[config.mk]
export PLATFORM = ihp-sg13g2
export DESIGN_NAME = exe_alu_stage_flat
export DESIGN_NICKNAME = d
export VERILOG_FILES = /design/src/rtl/exe_alu_stage_if.sv /design/src/rtl/exe_alu_stage.sv /design/src/flat_wrapper.sv
export SDC_FILE = /design/constraint.sdc
export NUM_CORES = 1
export LEC_CHECK = 0
export ABC_AREA = 1
export BUFFER_PORTS_ARGS = -buffer_cell sg13g2_buf_4
export CELL_PAD_IN_SITES_DETAIL_PLACEMENT = 0
export CELL_PAD_IN_SITES_GLOBAL_PLACEMENT = 1
export CORE_ASPECT_RATIO = 1.25
export CORE_MARGIN = 22
export CORE_UTILIZATION = 40
export CTS_CLUSTER_DIAMETER = 80
export CTS_CLUSTER_SIZE = 8
export DETAILED_ROUTE_END_ITERATION = 10
export GPL_TIMING_DRIVEN = 0
export MAX_ROUTING_LAYER = Metal4
export PLACE_DENSITY = 0.92
export SLEW_MARGIN = 30
export SYNTH_ARGS = -nofsm -noshare
export SYNTH_HDL_FRONTEND = slang
export SYNTH_SLANG_ARGS = --single-unit
[constraint.sdc]
create_clock -name clk -period 5.43 [get_ports clk]
set_input_delay 0.8145 -clock clk [delete_from_list [all_inputs] [get_ports clk]]
set_output_delay 0.8145 -clock clk [all_outputs]
set_load 0.1 [all_outputs]
[src/rtl/exe_alu_stage_if.sv]
// EX-stage bundle: operands and controls into the ALU stage, registered EX/MEM fields out.
// The upstream pipeline and hazard logic use the master side; the stage itself uses the slave side.
interface exe_alu_stage_if;

   // Hazard / branch controls
   logic        freeze;
   logic        flush;

   // Instruction arriving from the operand generator
   logic        valid_in;
   logic [3:0]  exe_cmd;
   logic        s_bit;
   logic [31:0] val1;
   logic [31:0] val2;
   logic [31:0] st_val_in;
   logic [3:0]  dest_in;
   logic        wb_en_in;
   logic        mem_r_en_in;
   logic        mem_w_en_in;

   // EX/MEM register contents
   logic [31:0] alu_res;
   logic [31:0] st_val;
   logic [3:0]  dest;
   logic        wb_en;
   logic        mem_r_en;
   logic        mem_w_en;
   logic        valid_out;

   // Architectural NZCV flags
   logic [3:0]  status;

   modport master (
      output freeze, flush, valid_in, exe_cmd, s_bit, val1, val2, st_val_in, dest_in,
             wb_en_in, mem_r_en_in, mem_w_en_in,
      input  alu_res, st_val, dest, wb_en, mem_r_en, mem_w_en, valid_out, status
   );

   modport slave (
      input  freeze, flush, valid_in, exe_cmd, s_bit, val1, val2, st_val_in, dest_in,
             wb_en_in, mem_r_en_in, mem_w_en_in,
      output alu_res, st_val, dest, wb_en, mem_r_en, mem_w_en, valid_out, status
   );

endinterface

[src/rtl/exe_alu_stage.sv]
// Execute-stage ALU with NZCV status register and EX/MEM boundary register.
// One-cycle latency; synchronous reset, flush clears the boundary register, freeze holds it.
module exe_alu_stage (
   input  logic            clk,
   input  logic            rst,
   exe_alu_stage_if.slave  bus
);

   // Operation codes
   localparam logic [3:0] CmdMov = 4'b0001;
   localparam logic [3:0] CmdMvn = 4'b1001;
   localparam logic [3:0] CmdAdd = 4'b0010;
   localparam logic [3:0] CmdAdc = 4'b0011;
   localparam logic [3:0] CmdSub = 4'b0100;
   localparam logic [3:0] CmdSbc = 4'b0101;
   localparam logic [3:0] CmdAnd = 4'b0110;
   localparam logic [3:0] CmdOrr = 4'b0111;
   localparam logic [3:0] CmdEor = 4'b1000;

   // Flag bit positions inside status
   localparam int unsigned FlagN = 3;
   localparam int unsigned FlagZ = 2;
   localparam int unsigned FlagC = 1;
   localparam int unsigned FlagV = 0;

   // Registered state
   logic [31:0] alu_res_q,   alu_res_d;
   logic [31:0] st_val_q,    st_val_d;
   logic [3:0]  dest_q,      dest_d;
   logic        wb_en_q,     wb_en_d;
   logic        mem_r_en_q,  mem_r_en_d;
   logic        mem_w_en_q,  mem_w_en_d;
   logic        valid_q,     valid_d;
   logic [3:0]  status_q,    status_d;

   // ALU internals
   logic        is_add;
   logic        is_sub;
   logic        is_arith;
   logic        is_legal;
   logic        carry_in;
   logic [31:0] adder_b;
   logic [32:0] sum;
   logic [31:0] result;
   logic        flag_n;
   logic        flag_z;
   logic        flag_c;
   logic        flag_v;
   logic        status_we;

   // Decode the operation class and the adder's carry-in
   always_comb begin
      is_add   = 1'b0;
      is_sub   = 1'b0;
      carry_in = 1'b0;
      unique case (bus.exe_cmd)
         CmdAdd:  is_add = 1'b1;
         CmdAdc:  begin
            is_add   = 1'b1;
            carry_in = status_q[FlagC];
         end
         CmdSub:  begin
            is_sub   = 1'b1;
            carry_in = 1'b1;
         end
         // SBC subtracts !C, which in the val1 + ~val2 + cin form means cin = C
         CmdSbc:  begin
            is_sub   = 1'b1;
            carry_in = status_q[FlagC];
         end
         default: ;
      endcase
   end

   assign is_arith = is_add | is_sub;

   // Shared 33-bit adder; subtraction is val1 + ~val2 + cin so bit 32 is NOT borrow
   always_comb begin
      adder_b = is_sub ? ~bus.val2 : bus.val2;
      sum     = {1'b0, bus.val1} + {1'b0, adder_b} + {32'd0, carry_in};
   end

   // Select the result; illegal codes produce zero and never touch the flags
   always_comb begin
      result   = 32'd0;
      is_legal = 1'b1;
      case (bus.exe_cmd)
         CmdMov:                         result = bus.val2;
         CmdMvn:                         result = ~bus.val2;
         CmdAdd, CmdAdc, CmdSub, CmdSbc: result = sum[31:0];
         CmdAnd:                         result = bus.val1 & bus.val2;
         CmdOrr:                         result = bus.val1 | bus.val2;
         CmdEor:                         result = bus.val1 ^ bus.val2;
         default:                        is_legal = 1'b0;
      endcase
   end

   // Compute candidate flags; C and V only change for arithmetic operations
   always_comb begin
      flag_n = result[31];
      flag_z = (result == 32'd0);
      flag_c = status_q[FlagC];
      flag_v = status_q[FlagV];
      if (is_add) begin
         flag_c = sum[32];
         flag_v = (bus.val1[31] == bus.val2[31]) && (result[31] != bus.val1[31]);
      end else if (is_sub) begin
         flag_c = sum[32];
         flag_v = (bus.val1[31] != bus.val2[31]) && (result[31] != bus.val1[31]);
      end
      status_we = bus.valid_in & bus.s_bit & is_legal;
      status_d  = status_q;
      if (status_we) begin
         status_d[FlagN] = flag_n;
         status_d[FlagZ] = flag_z;
         if (is_arith) begin
            status_d[FlagC] = flag_c;
            status_d[FlagV] = flag_v;
         end
      end
   end

   // Next-state of the boundary register for a normal (unfrozen, unflushed) edge
   always_comb begin
      alu_res_d  = result;
      st_val_d   = bus.st_val_in;
      dest_d     = bus.dest_in;
      wb_en_d    = bus.wb_en_in    & bus.valid_in;
      mem_r_en_d = bus.mem_r_en_in & bus.valid_in;
      mem_w_en_d = bus.mem_w_en_in & bus.valid_in;
      valid_d    = bus.valid_in;
   end

   // EX/MEM register: reset > flush (clear) > freeze (hold) > load
   always_ff @(posedge clk) begin
      if (rst || bus.flush) begin
         alu_res_q  <= 32'd0;
         st_val_q   <= 32'd0;
         dest_q     <= 4'd0;
         wb_en_q    <= 1'b0;
         mem_r_en_q <= 1'b0;
         mem_w_en_q <= 1'b0;
         valid_q    <= 1'b0;
      end else if (!bus.freeze) begin
         alu_res_q  <= alu_res_d;
         st_val_q   <= st_val_d;
         dest_q     <= dest_d;
         wb_en_q    <= wb_en_d;
         mem_r_en_q <= mem_r_en_d;
         mem_w_en_q <= mem_w_en_d;
         valid_q    <= valid_d;
      end
   end

   // Status register: cleared by reset, held by both flush and freeze
   always_ff @(posedge clk) begin
      if (rst) begin
         status_q <= 4'd0;
      end else if (!bus.flush && !bus.freeze) begin
         status_q <= status_d;
      end
   end

   assign bus.alu_res   = alu_res_q;
   assign bus.st_val    = st_val_q;
   assign bus.dest      = dest_q;
   assign bus.wb_en     = wb_en_q;
   assign bus.mem_r_en  = mem_r_en_q;
   assign bus.mem_w_en  = mem_w_en_q;
   assign bus.valid_out = valid_q;
   assign bus.status    = status_q;

endmodule

[src/flat_wrapper.sv]
// flat-port wrapper written by rule: the top's interface ports become plain ports
module exe_alu_stage_flat 
  (clk, rst, bus_freeze, bus_flush, bus_valid_in, bus_exe_cmd, bus_s_bit, bus_val1, bus_val2, bus_st_val_in, bus_dest_in, bus_wb_en_in, bus_mem_r_en_in, bus_mem_w_en_in, bus_alu_res, bus_st_val, bus_dest, bus_wb_en, bus_mem_r_en, bus_mem_w_en, bus_valid_out, bus_status);
  exe_alu_stage_if bus_i ();
  input  logic clk;
  input  logic rst;
  input wire logic [$bits(bus_i.freeze)-1:0] bus_freeze;
  input wire logic [$bits(bus_i.flush)-1:0] bus_flush;
  input wire logic [$bits(bus_i.valid_in)-1:0] bus_valid_in;
  input wire logic [$bits(bus_i.exe_cmd)-1:0] bus_exe_cmd;
  input wire logic [$bits(bus_i.s_bit)-1:0] bus_s_bit;
  input wire logic [$bits(bus_i.val1)-1:0] bus_val1;
  input wire logic [$bits(bus_i.val2)-1:0] bus_val2;
  input wire logic [$bits(bus_i.st_val_in)-1:0] bus_st_val_in;
  input wire logic [$bits(bus_i.dest_in)-1:0] bus_dest_in;
  input wire logic [$bits(bus_i.wb_en_in)-1:0] bus_wb_en_in;
  input wire logic [$bits(bus_i.mem_r_en_in)-1:0] bus_mem_r_en_in;
  input wire logic [$bits(bus_i.mem_w_en_in)-1:0] bus_mem_w_en_in;
  output wire logic [$bits(bus_i.alu_res)-1:0] bus_alu_res;
  output wire logic [$bits(bus_i.st_val)-1:0] bus_st_val;
  output wire logic [$bits(bus_i.dest)-1:0] bus_dest;
  output wire logic [$bits(bus_i.wb_en)-1:0] bus_wb_en;
  output wire logic [$bits(bus_i.mem_r_en)-1:0] bus_mem_r_en;
  output wire logic [$bits(bus_i.mem_w_en)-1:0] bus_mem_w_en;
  output wire logic [$bits(bus_i.valid_out)-1:0] bus_valid_out;
  output wire logic [$bits(bus_i.status)-1:0] bus_status;
  assign bus_i.freeze = bus_freeze;
  assign bus_i.flush = bus_flush;
  assign bus_i.valid_in = bus_valid_in;
  assign bus_i.exe_cmd = bus_exe_cmd;
  assign bus_i.s_bit = bus_s_bit;
  assign bus_i.val1 = bus_val1;
  assign bus_i.val2 = bus_val2;
  assign bus_i.st_val_in = bus_st_val_in;
  assign bus_i.dest_in = bus_dest_in;
  assign bus_i.wb_en_in = bus_wb_en_in;
  assign bus_i.mem_r_en_in = bus_mem_r_en_in;
  assign bus_i.mem_w_en_in = bus_mem_w_en_in;
  assign bus_alu_res = bus_i.alu_res;
  assign bus_st_val = bus_i.st_val;
  assign bus_dest = bus_i.dest;
  assign bus_wb_en = bus_i.wb_en;
  assign bus_mem_r_en = bus_i.mem_r_en;
  assign bus_mem_w_en = bus_i.mem_w_en;
  assign bus_valid_out = bus_i.valid_out;
  assign bus_status = bus_i.status;
  exe_alu_stage u_core (.clk(clk), .rst(rst), .bus(bus_i));
endmodule
==> results.toml, run 1 <==
[worst_setup_path]
slowest_stage = "buf_1"
crit_chain = "buf_4 > inv_2 > nor3_2 > buf_8 > buf_1 > buf_1 > buf_1 > buf_1 > buf_1 > xnor2_1 > nor2_1 > nand2b_1 > o21ai_1 > nand3_1 > nand2_1 > nand2_1 > nand3_1 > nand2b_1 > nor3_1 > and2_1 > nand2_1 > nor2_2 > nand2_2 > a21oi_2"
timing.rr.start = "u_core.bus.status[1]"
startpoint_type = "input port"
r2r_end = "u_core.bus.status[2]"
r2r_setup_slack_ns = 2.58
crit_path_end_kind = "flip-flop"
cp.buffers_inverters = 8
cp_max_fo = 8
cp.arrival_ns = 3.92
critPathLaunch = "bus_exe_cmd[2]"
critPathTopFamily = "buffers and inverters"
slowest_delay_ns = 0.26
r2r_cells = 24
cpMostUsedCell = "buf_1"
path_class = "in -> reg"
cp.required_ns = 5.60

[sta]
setup_viol = 0
rsz0062_at_grt = "no"
clock_skew_ns = 0.00494
fin_crit_ns = 3.75
tightestPinTransition_ns = 0.396
fin_tns_setup_ns = 0
drv_fanout = 1
hold_violations = 0
drv_slew = 0
fin_crit_sh_pct = 69.0
relSlewSlack_pct = 84.2
max_freq_mhz = 267

[yosys]
synth_simple_gate_area_share_pct = 32.2
synth_cell_types = 31
synth-xor-area-share_pct = 4.83
synthFlopType = "dfrbpq_1"
syn_area_um2 = 12000
syn_area_per_cell_um2 = 11.6
synth_compound_area_share_pct = 22.2
ys_seq_elements = 76
postSynthCellCount = 1040
synth_comb_area_leader = "simple AND/OR/NAND/NOR gates"
synthMuxAreaShare_pct = 0
yosys_warnings = 1
ys_seq_area_share_pct = 31.0

[clock_tree]
numClockSinks = 76
htreeDepth = 4
postCtsSetupRepairBufs = 0
clk_latency_ns = 0.30
clock-root-buffer = "buf_8"
cts_hold_buf = 0
cts_made_buffers = 17
clkTransAtPathRegs_ns = 0.03
cts_tree = "built"
cts_resized = 0
clockBufferDepth = 2

[flow_run]
drv_cap = 0

[detailed_routing]
drt.antenna.violating_nets = 0
drt_iter0_markers = 477
drt_pass1_iterations = 4
wirelength_um = 35100
wl_per_cell_um = 25.8
vias = 7615
vias_per_cell = 5.59
drc = 0

[outcome]
violations = "fanout limit"
outcome = "finished with violations"

[floorplan]
coreArea_um2 = 29800
die_width_um = 199
io_pins = 189
num_rows = 51
taps = 0
die_area_um2 = 47300
start_util_pct = 40.4
die_y_um = 238

[power_and_ir_drop]
pwr-share-clk_pct = 34.3
p_per_area_nw_per_um2 = 114
p_int_mw = 1.38
switchingPower_uw = 474
p_comb_share_pct = 23.0
total_power_mw = 1.86
pwr-share-seq_pct = 42.7
vdd_ir_drop_max_v = 0.00265
p_leak_nw = 948
p_sw_share_pct = 25.5

[min_path]
whs_path_depth = 2
min_to = "u_core.bus.valid_out"
hp-start = "u_core.bus.valid_out"
hold_class = "reg -> reg"

[finish]
layout.cells.most_common = "buf_4"
finalNonFillerCells = 1362
post-route-cell-area_um2 = 16300
layout_common_cells = "buf_4, inv_1, nor2_1"
final_layout_size_suffix_gt1_share_pct = 20.0
final_util_pct = 54.8
syn_to_final_growth_pct = 35.7
fin_nets = 1473
insertedDiodeCount = 0

[global_route]
grt-ovfl-total = 0
grt_pass1_vias = 7487
track_usage_pct = 13.5
grt_pass1_wl_um = 52000
grt_start_max_net_pins = 17
grt_antenna_before_repair = 0

[placement]
placedInstanceArea_um2 = 15600
portBuffers = 185
dp_cells = 1341
place_hpwl_um = 29800
routabilityCongestion = 0.716
worst max path at each step:
| stage | to | slack (ns) | cells past startpoint |
|---|---|---|---|
| floorplan | u_core.bus.status[2] | 2.26 | 38 |
| global placement | u_core.bus.status[2] | 1.63 | 23 |
| detailed placement | u_core.bus.status[2] | 1.37 | 24 |
| CTS | u_core.bus.status[2] | 1.69 | 24 |
| global route | u_core.bus.status[2] | 1.33 | 26 |
| finish | u_core.bus.status[2] | 1.68 | 24 |
stage by stage:
stage | hold WS [ns] | setup WS (ns)
5_1_grt | 0.335 | 1.33
6_report | 0.311 | 1.68
3_5_place_dp | 0.303 | 1.37
2_1_floorplan | 0.555 | 2.26
3_3_place_gp | 0.296 | 1.63
4_1_cts | 0.312 | 1.69
synthesized netlist by cell type, types with 15 or more instances:
library cell	n	area, um^2
o21ai_1	125	1130
nand2_1	108	784
nor2_1	127	922
nor3_1	19	172
nand3_1	43	390
a22oi_1	15	163
nor2b_1	20	181
inv_1	145	789
xnor2_1	35	508
dfrbpq_1	76	3720
nand2b_1	34	308
buf_1	43	312
a21oi_1	112	1020
nand2_2	50	544
layout make-up:
class,instances,area [um^2]
multi-input combinational,770,7120
sequential,76,3720
buffer,46,368
clock inverter,4,21.8
fill,1745,13500
inverter,147,804
tie,76,552
timing repair buffer,226,2980
clock buffer,17,749
sequential cells by signal, summed over array words and instances, names as in the netlist:
register,flops
u_core.bus.alu_res,32
u_core.bus.st_val,32
u_core.bus.dest,4
u_core.bus.status,4
u_core.bus.mem_r_en,1
u_core.bus.mem_w_en,1
u_core.bus.valid_out,1
u_core.bus.wb_en,1
kinds of logic (layout without fill, tap and decap cells):
logic type | count (synthesis) | count (layout)
AND/OR/NAND/NOR | 452 | 452
AO/OA/AOI/OAI | 278 | 278
buffers and inverters | 193 | 440
flip-flops | 76 | 76
XOR/XNOR | 40 | 40
other | 1 | 76
power by group through the flow:
stage / sequential, mW / clock (mW) / combinational [mW]
3_5_place_dp: 0.800 / 0 / 0.424
3_3_place_gp: 0.799 / 0 / 0.412
2_1_floorplan: 0.871 / 0 / 0.208
4_1_cts: 0.793 / 0.646 / 0.425
5_1_grt: 0.795 / 0.667 / 0.465
6_report: 0.794 / 0.637 / 0.426
worst register-to-register path, delay by kind of cell, from the launching register on:
kind             cells  stage delay (ns)
AO/OA/AOI/OAI        5             0.45
AND/OR/NAND/NOR     19             2.05
flip-flops           1             0.24
metal layers:
layer	track usage, %	part of all wire, %	vias up	wire length [um]
Metal2	24.7	53	3397	18600
Metal1	-	-	4024	-
Metal3	15.2	43	194	15100
Metal5	-	0	-	0
Metal4	0.00922	3.9	0	1370
(Power assumes the default switching activity.)
==> run 2: changes to the inputs <==
--- a/config.mk
+++ b/config.mk
@@ -5,7 +5,7 @@
 export SDC_FILE = /design/constraint.sdc
 export NUM_CORES = 1
 export LEC_CHECK = 0
-export ABC_AREA = 1
+export ABC_AREA = 0
 export BUFFER_PORTS_ARGS = -buffer_cell sg13g2_buf_4
 export CELL_PAD_IN_SITES_DETAIL_PLACEMENT = 0
 export CELL_PAD_IN_SITES_GLOBAL_PLACEMENT = 1
@@ -17,7 +17,7 @@
 export DETAILED_ROUTE_END_ITERATION = 10
 export GPL_TIMING_DRIVEN = 0
 export MAX_ROUTING_LAYER = Metal4
-export PLACE_DENSITY = 0.92
+export PLACE_DENSITY = 0.88
 export SLEW_MARGIN = 30
 export SYNTH_ARGS = -nofsm -noshare
 export SYNTH_HDL_FRONTEND = slang
==> constraint.sdc (replaced) <==
create_clock -name clk -period 3.5 [get_ports clk]
set_input_delay 0.525 -clock clk [delete_from_list [all_inputs] [get_ports clk]]
set_output_delay 0.525 -clock clk [all_outputs]
set_load 0.1 [all_outputs]
==> run 2 against run 1 <==
The flow still finishes with violations (fanout limit); sequential cell count unchanged; sequential share of layout area decreased by 5.8 points; setup slack worse by 1.6 ns; non-clock buffer count rose by 175; hold slack got worse by 0.010 ns; register-to-register slack got worse by 1.8 ns; first-iteration DRC count is 140% higher; critical path depth is 1 lower; largest cell class unchanged.
==> results.toml, run 2 <==
[clock_tree]
numClockSinks = 76
cts_hold_buf = 0
clk_latency_ns = 0.29
clockBufferDepth = 2
htreeDepth = 4
cts_made_buffers = 17
cts_tree = "built"
clkTransAtPathRegs_ns = 0.03
clock-root-buffer = "buf_8"

[placement]
place_hpwl_um = 52600
portBuffers = 141
dp_cells = 1836
placedInstanceArea_um2 = 20800
routabilityCongestion = 0.677

[sta]
relSlewSlack_pct = 61.8
setup_viol = 0
fin_crit_sh_pct = 96.9
fin_crit_ns = 3.39
drv_fanout = 1
max_freq_mhz = 295
clock_skew_ns = 0.00454
hold_violations = 0
tightestPinTransition_ns = 0.957
rsz0062_at_grt = "no"
drv_slew = 0

[floorplan]
die_y_um = 276
taps = 0
io_pins = 189
die_width_um = 230
start_util_pct = 40.4
coreArea_um2 = 42800
die_area_um2 = 63600
num_rows = 61

[min_path]
hold_class = "reg -> reg"

[global_route]
grt_pass1_vias = 11800
grt-ovfl-total = 0
grt_antenna_before_repair = 0
grt_start_max_net_pins = 17
grt_pass1_wl_um = 90500
track_usage_pct = 17.7

[power_and_ir_drop]
pwr-share-seq_pct = 37.9
p_per_area_nw_per_um2 = 147
p_leak_nw = 1400
vdd_ir_drop_max_v = 0.00289
switchingPower_uw = 954
total_power_mw = 3.22
p_sw_share_pct = 29.7
pwr-share-clk_pct = 30.4
p_int_mw = 2.26
p_comb_share_pct = 31.7

[yosys]
synth_area_leaders = "dfrbpq_1, o21ai_1, nand2_1"
postSynthCellCount = 1498
ys_seq_area_share_pct = 21.5
syn_area_per_cell_um2 = 11.5
synthFlopType = "dfrbpq_1"
ys_seq_elements = 76
yosys.area.top_type = "dfrbpq_1"
synth_cell_types = 37
yosysTopAreaCellShare_pct = 21.5
syn_area_um2 = 17300
synth_commonest_cells = "nand2_1, o21ai_1, a21oi_1"
yosysMostFrequentCell = "nand2_1"
yosys_warnings = 1

[detailed_routing]
vias = 12600
wl_per_cell_um = 33.6
wirelength_um = 63100
drc = 0
drt.antenna.violating_nets = 0
drt_pass1_iterations = 5
drt_iter0_markers = 1124
vias_per_cell = 6.72

[outcome]
outcome = "finished with violations"
violations = "fanout limit"

[worst_setup_path]
cpMostUsedCell = "buf_4"
cp.arrival_ns = 3.55
crit_path_end_kind = "flip-flop"
startpoint_type = "input port"
crit_chain = "buf_4 > buf_2 > nor2b_2 > buf_8 > buf_2 > nand2_1 > buf_4 > buf_4 > buf_4 > buf_8 > buf_2 > buf_4 > buf_4 > buf_2 > buf_4 > nor2_1 > a221oi_1 > xnor2_1 > a21oi_2 > nand4_1 > nor4_2 > nand4_1 > o21ai_1"
cp.buffers_inverters = 13
path_class = "in -> reg"
cp.required_ns = 3.66
cp_max_fo = 8
critPathTopFamily = "buffers and inverters"
slowest_stage = "a221oi_1"
slowest_delay_ns = 0.18

[finish]
fin_nets = 1988
final_layout_size_suffix_gt1_share_pct = 13.3
finalNonFillerCells = 1877
post-route-cell-area_um2 = 21900
fill_cells = 2703
layout_common_cells = "buf_1, nand2_1, o21ai_1"
layout.cells.most_common = "buf_1"
final_util_pct = 51.1
syn_to_final_growth_pct = 26.6
insertedDiodeCount = 0

[flow_run]
drv_cap = 0
## run 2: final timing paths
check	from	end	slack [ns]	cells past startpoint
setup / recovery	bus_exe_cmd[2]	u_core.bus.status[2]	0.11	23
hold reg to reg	u_core.bus.st_val[20]	u_core.bus.st_val[20]	0.30	2
hold / removal	u_core.bus.st_val[20]	u_core.bus.st_val[20]	0.30	2
setup reg to reg	u_core.bus.status[1]	u_core.bus.status[2]	0.83	16
## run 2: metrics by stage
step	hold WS (ns)	TNS (ns)	setup slack, ns
floorplan	0.547	0	0.784
global placement	0.286	0	0.0162
detailed placement	0.292	-16.53	-1.25
CTS	0.302	0	0.00868
global route	0.315	0	0.0159
finish	0.301	0	0.109
## run 2: final cells by class
type	instances	area, um^2	share of cell area, %
sequential	76	3720	17.0
buffer	164	1410	6.44
clock buffer	17	749	3.42
timing repair buffer	283	3230	14.7
tie	76	552	2.52
clock inverter	4	21.8	0.0994
inverter	58	316	1.44
multi-input combinational	1199	11900	54.3
## run 2: power groups by stage
| stage | Combinational, mW | Sequential (mW) | Clock [mW] |
|---|---|---|---|
| after floorplan | 0.551 | 1.32 | 0 |
| after global placement | 0.910 | 1.23 | 0 |
| after detailed placement | 0.965 | 1.23 | 0 |
| after CTS | 0.985 | 1.22 | 0.990 |
| after global routing | 1.09 | 1.22 | 1.02 |
| final | 1.02 | 1.22 | 0.977 |
## run 2: worst min-delay path: stages (launching register included)
cell and delay [ns]:
dfrbpq_1 0.18, nand2_1 0.04, a21oi_1 0.05
## run 2: logic make-up (layout without fill, tap and decap cells)
kind of cell	Yosys count	in the layout	share of synthesized area, %
AOI/OAI and AO/OA	454	454	26.6
DFF	76	76	21.5
buffers and inverters	222	526	9.91
xor gates and xnor gates	95	95	7.97
muxes	14	14	1.47
other	1	76	0.0420
and+or+nand+nor	636	636	32.5
## run 2: per-layer routing
metal	wire length [um]	GRT usage, %	up-vias	share of wire (%)
Metal5	0	-	-	0
Metal1	-	-	5955	-
Metal3	26900	18.9	871	43
Metal2	28400	31.4	5780	45
Metal4	7770	2.30	0	12
## run 2: timing repair
| item | 4_1_cts | 5_1_grt |
|---|---|---|
| endpoints found under the setup margin | 25 | 14 |
| setup buffers | 12 | 8 |
| pin swaps | 5 | 7 |
| resized for setup | 30 | 21 |
==> run 3: changes to the inputs <==
--- a/config.mk
+++ b/config.mk
@@ -5,7 +5,7 @@
 export SDC_FILE = /design/constraint.sdc
 export NUM_CORES = 1
 export LEC_CHECK = 0
-export ABC_AREA = 0
+export ABC_AREA = 1
 export BUFFER_PORTS_ARGS = -buffer_cell sg13g2_buf_4
 export CELL_PAD_IN_SITES_DETAIL_PLACEMENT = 0
 export CELL_PAD_IN_SITES_GLOBAL_PLACEMENT = 1
@@ -17,7 +17,7 @@
 export DETAILED_ROUTE_END_ITERATION = 10
 export GPL_TIMING_DRIVEN = 0
 export MAX_ROUTING_LAYER = Metal4
-export PLACE_DENSITY = 0.88
+export PLACE_DENSITY_LB_ADDON = 0.3
 export SLEW_MARGIN = 30
 export SYNTH_ARGS = -nofsm -noshare
 export SYNTH_HDL_FRONTEND = slang
==> run 3 against run 2 <==
The run still ends with fanout limit unresolved; critical endpoint unchanged; sequential share of layout area increased by 5.7 points; register-to-register slack got worse by 0.16 ns; die area fell by 26%; combinational power fell by 35%; design area decreased by 25%; clock skew increased by 0.0034 ns; largest cell class unchanged; utilization is 3.8 points higher; largest power group unchanged.
==> results.toml, run 3 (synthesis results as in run 1) <==
[outcome]
outcome = "finished with violations"
violations = "fanout limit"

[detailed_routing]
drc = 0
drt_iter0_markers = 349
wl_per_cell_um = 25.6
drt.antenna.violating_nets = 0
vias_per_cell = 5.44
drt_pass1_iterations = 5
wirelength_um = 34900
vias = 7429

[sta]
fin_tns_setup_ns = 0
fin_ws_ns = 0.268
relSlewSlack_pct = 83.5
hold_violations = 0
clock_skew_ns = 0.00799
setup_viol = 0
drv_fanout = 1
fin_crit_ns = 3.23
drv_slew = 0
fin_crit_sh_pct = 92.3
max_freq_mhz = 309
tightestPinTransition_ns = 0.414
rsz0062_at_grt = "no"
finalHoldWorstSlack_ns = 0.306

[worst_setup_path]
slowest_stage = "nor3_2"
cpMostUsedCell = "nand2_2"
crit_path_end_kind = "flip-flop"
cp.arrival_ns = 3.40
startpoint_type = "input port"
path_class = "in -> reg"
cp_max_fo = 8
slowest_delay_ns = 0.17
cp.required_ns = 3.67

[clock_tree]
clkTransAtPathRegs_ns = 0.03
clockBufferDepth = 2
htreeDepth = 4
cts_made_buffers = 17
cts_tree = "built"
cts_hold_buf = 0
clk_latency_ns = 0.29
numClockSinks = 76
clock-root-buffer = "buf_8"

[finish]
finalNonFillerCells = 1366
fill_cells = 1818
layout_common_cells = "buf_4, inv_1, nor2_1"
fin_nets = 1477
insertedDiodeCount = 0
post-route-cell-area_um2 = 16400
regArea_um2 = 3720
syn_to_final_growth_pct = 36.2
final_layout_size_suffix_gt1_share_pct = 20.4
multi_input_area_um2 = 7140
layout.cells.most_common = "buf_4"
final_util_pct = 55.0

[placement]
portBuffers = 185
placedInstanceArea_um2 = 15600
place_hpwl_um = 29700
routabilityCongestion = 0.704
place_ws_ns = -0.367
dp_cells = 1341

[min_path]
hold_class = "reg -> reg"

[global_route]
grt_start_max_net_pins = 17
track_usage_pct = 13.3
grt_antenna_before_repair = 0
grt_pass1_vias = 7440
grt-ovfl-total = 0
grt_pass1_wl_um = 51600

[floorplan]
die_area_um2 = 47300
start_util_pct = 40.4
die_y_um = 238
num_rows = 51
io_pins = 189
die_width_um = 199
taps = 0
coreArea_um2 = 29800

[power_and_ir_drop]
p_per_area_nw_per_um2 = 176
total_power_mw = 2.88
p_leak_nw = 927
vdd_ir_drop_max_v = 0.00479

[flow_run]
drv_cap = 0
## run 3: path summary, 6_finish.rpt
path | startpoint | endpoint | slack [ns] | depth (start not counted)
max | bus_exe_cmd[2] | u_core.bus.status[2] | 0.27 | 29
min | u_core.bus.status[0] | u_core.bus.status[0] | 0.31 | 2
max reg2reg | u_core.bus.status[1] | u_core.bus.status[2] | 0.67 | 27
min reg2reg | u_core.bus.status[0] | u_core.bus.status[0] | 0.31 | 2
## run 3: final cells by class
class	count	area share, %
multi-input cells	770	43.6
flip-flops and latches	76	22.7
repair buffers	230	18.4
inverters	147	4.91
clock buffers	17	4.58
tie cells	76	3.37
plain buffers	46	2.25
clock inverters	4	0.133
## run 3: what timing repair did
action                                  4_1_cts  5_1_grt
setup buffers                                 0        4
endpoints found under the hold margin         0        0
gates resized for setup                       1        5
pin swaps                                     0        2
endpoints found under the setup margin        1        4
cloned                                        0        0
## run 3: layer usage
metal / wire, um / GRT usage, % / up-vias
Metal2: 17800 / 23.9 / 3281
Metal3: 16000 / 15.6 / 128
Metal1: - / - / 4020
Metal5: 0 / - / -
Metal4: 1150 / 0 / 0
## run 3: where the power goes
group	internal, mW	total (mW)	switching, mW
Combinational	0.242	0.662	0.421
Clock	0.686	0.986	0.299
Sequential	1.22	1.23	0.0140
Total	2.15	2.88	0.733
## run 3: critical path, delay by kind of cell
family,cells,cell delay (ns)
xor+xnor,1,0.11
buf+inv,4,0.41
compound gates,2,0.23
simple gates,22,2.14
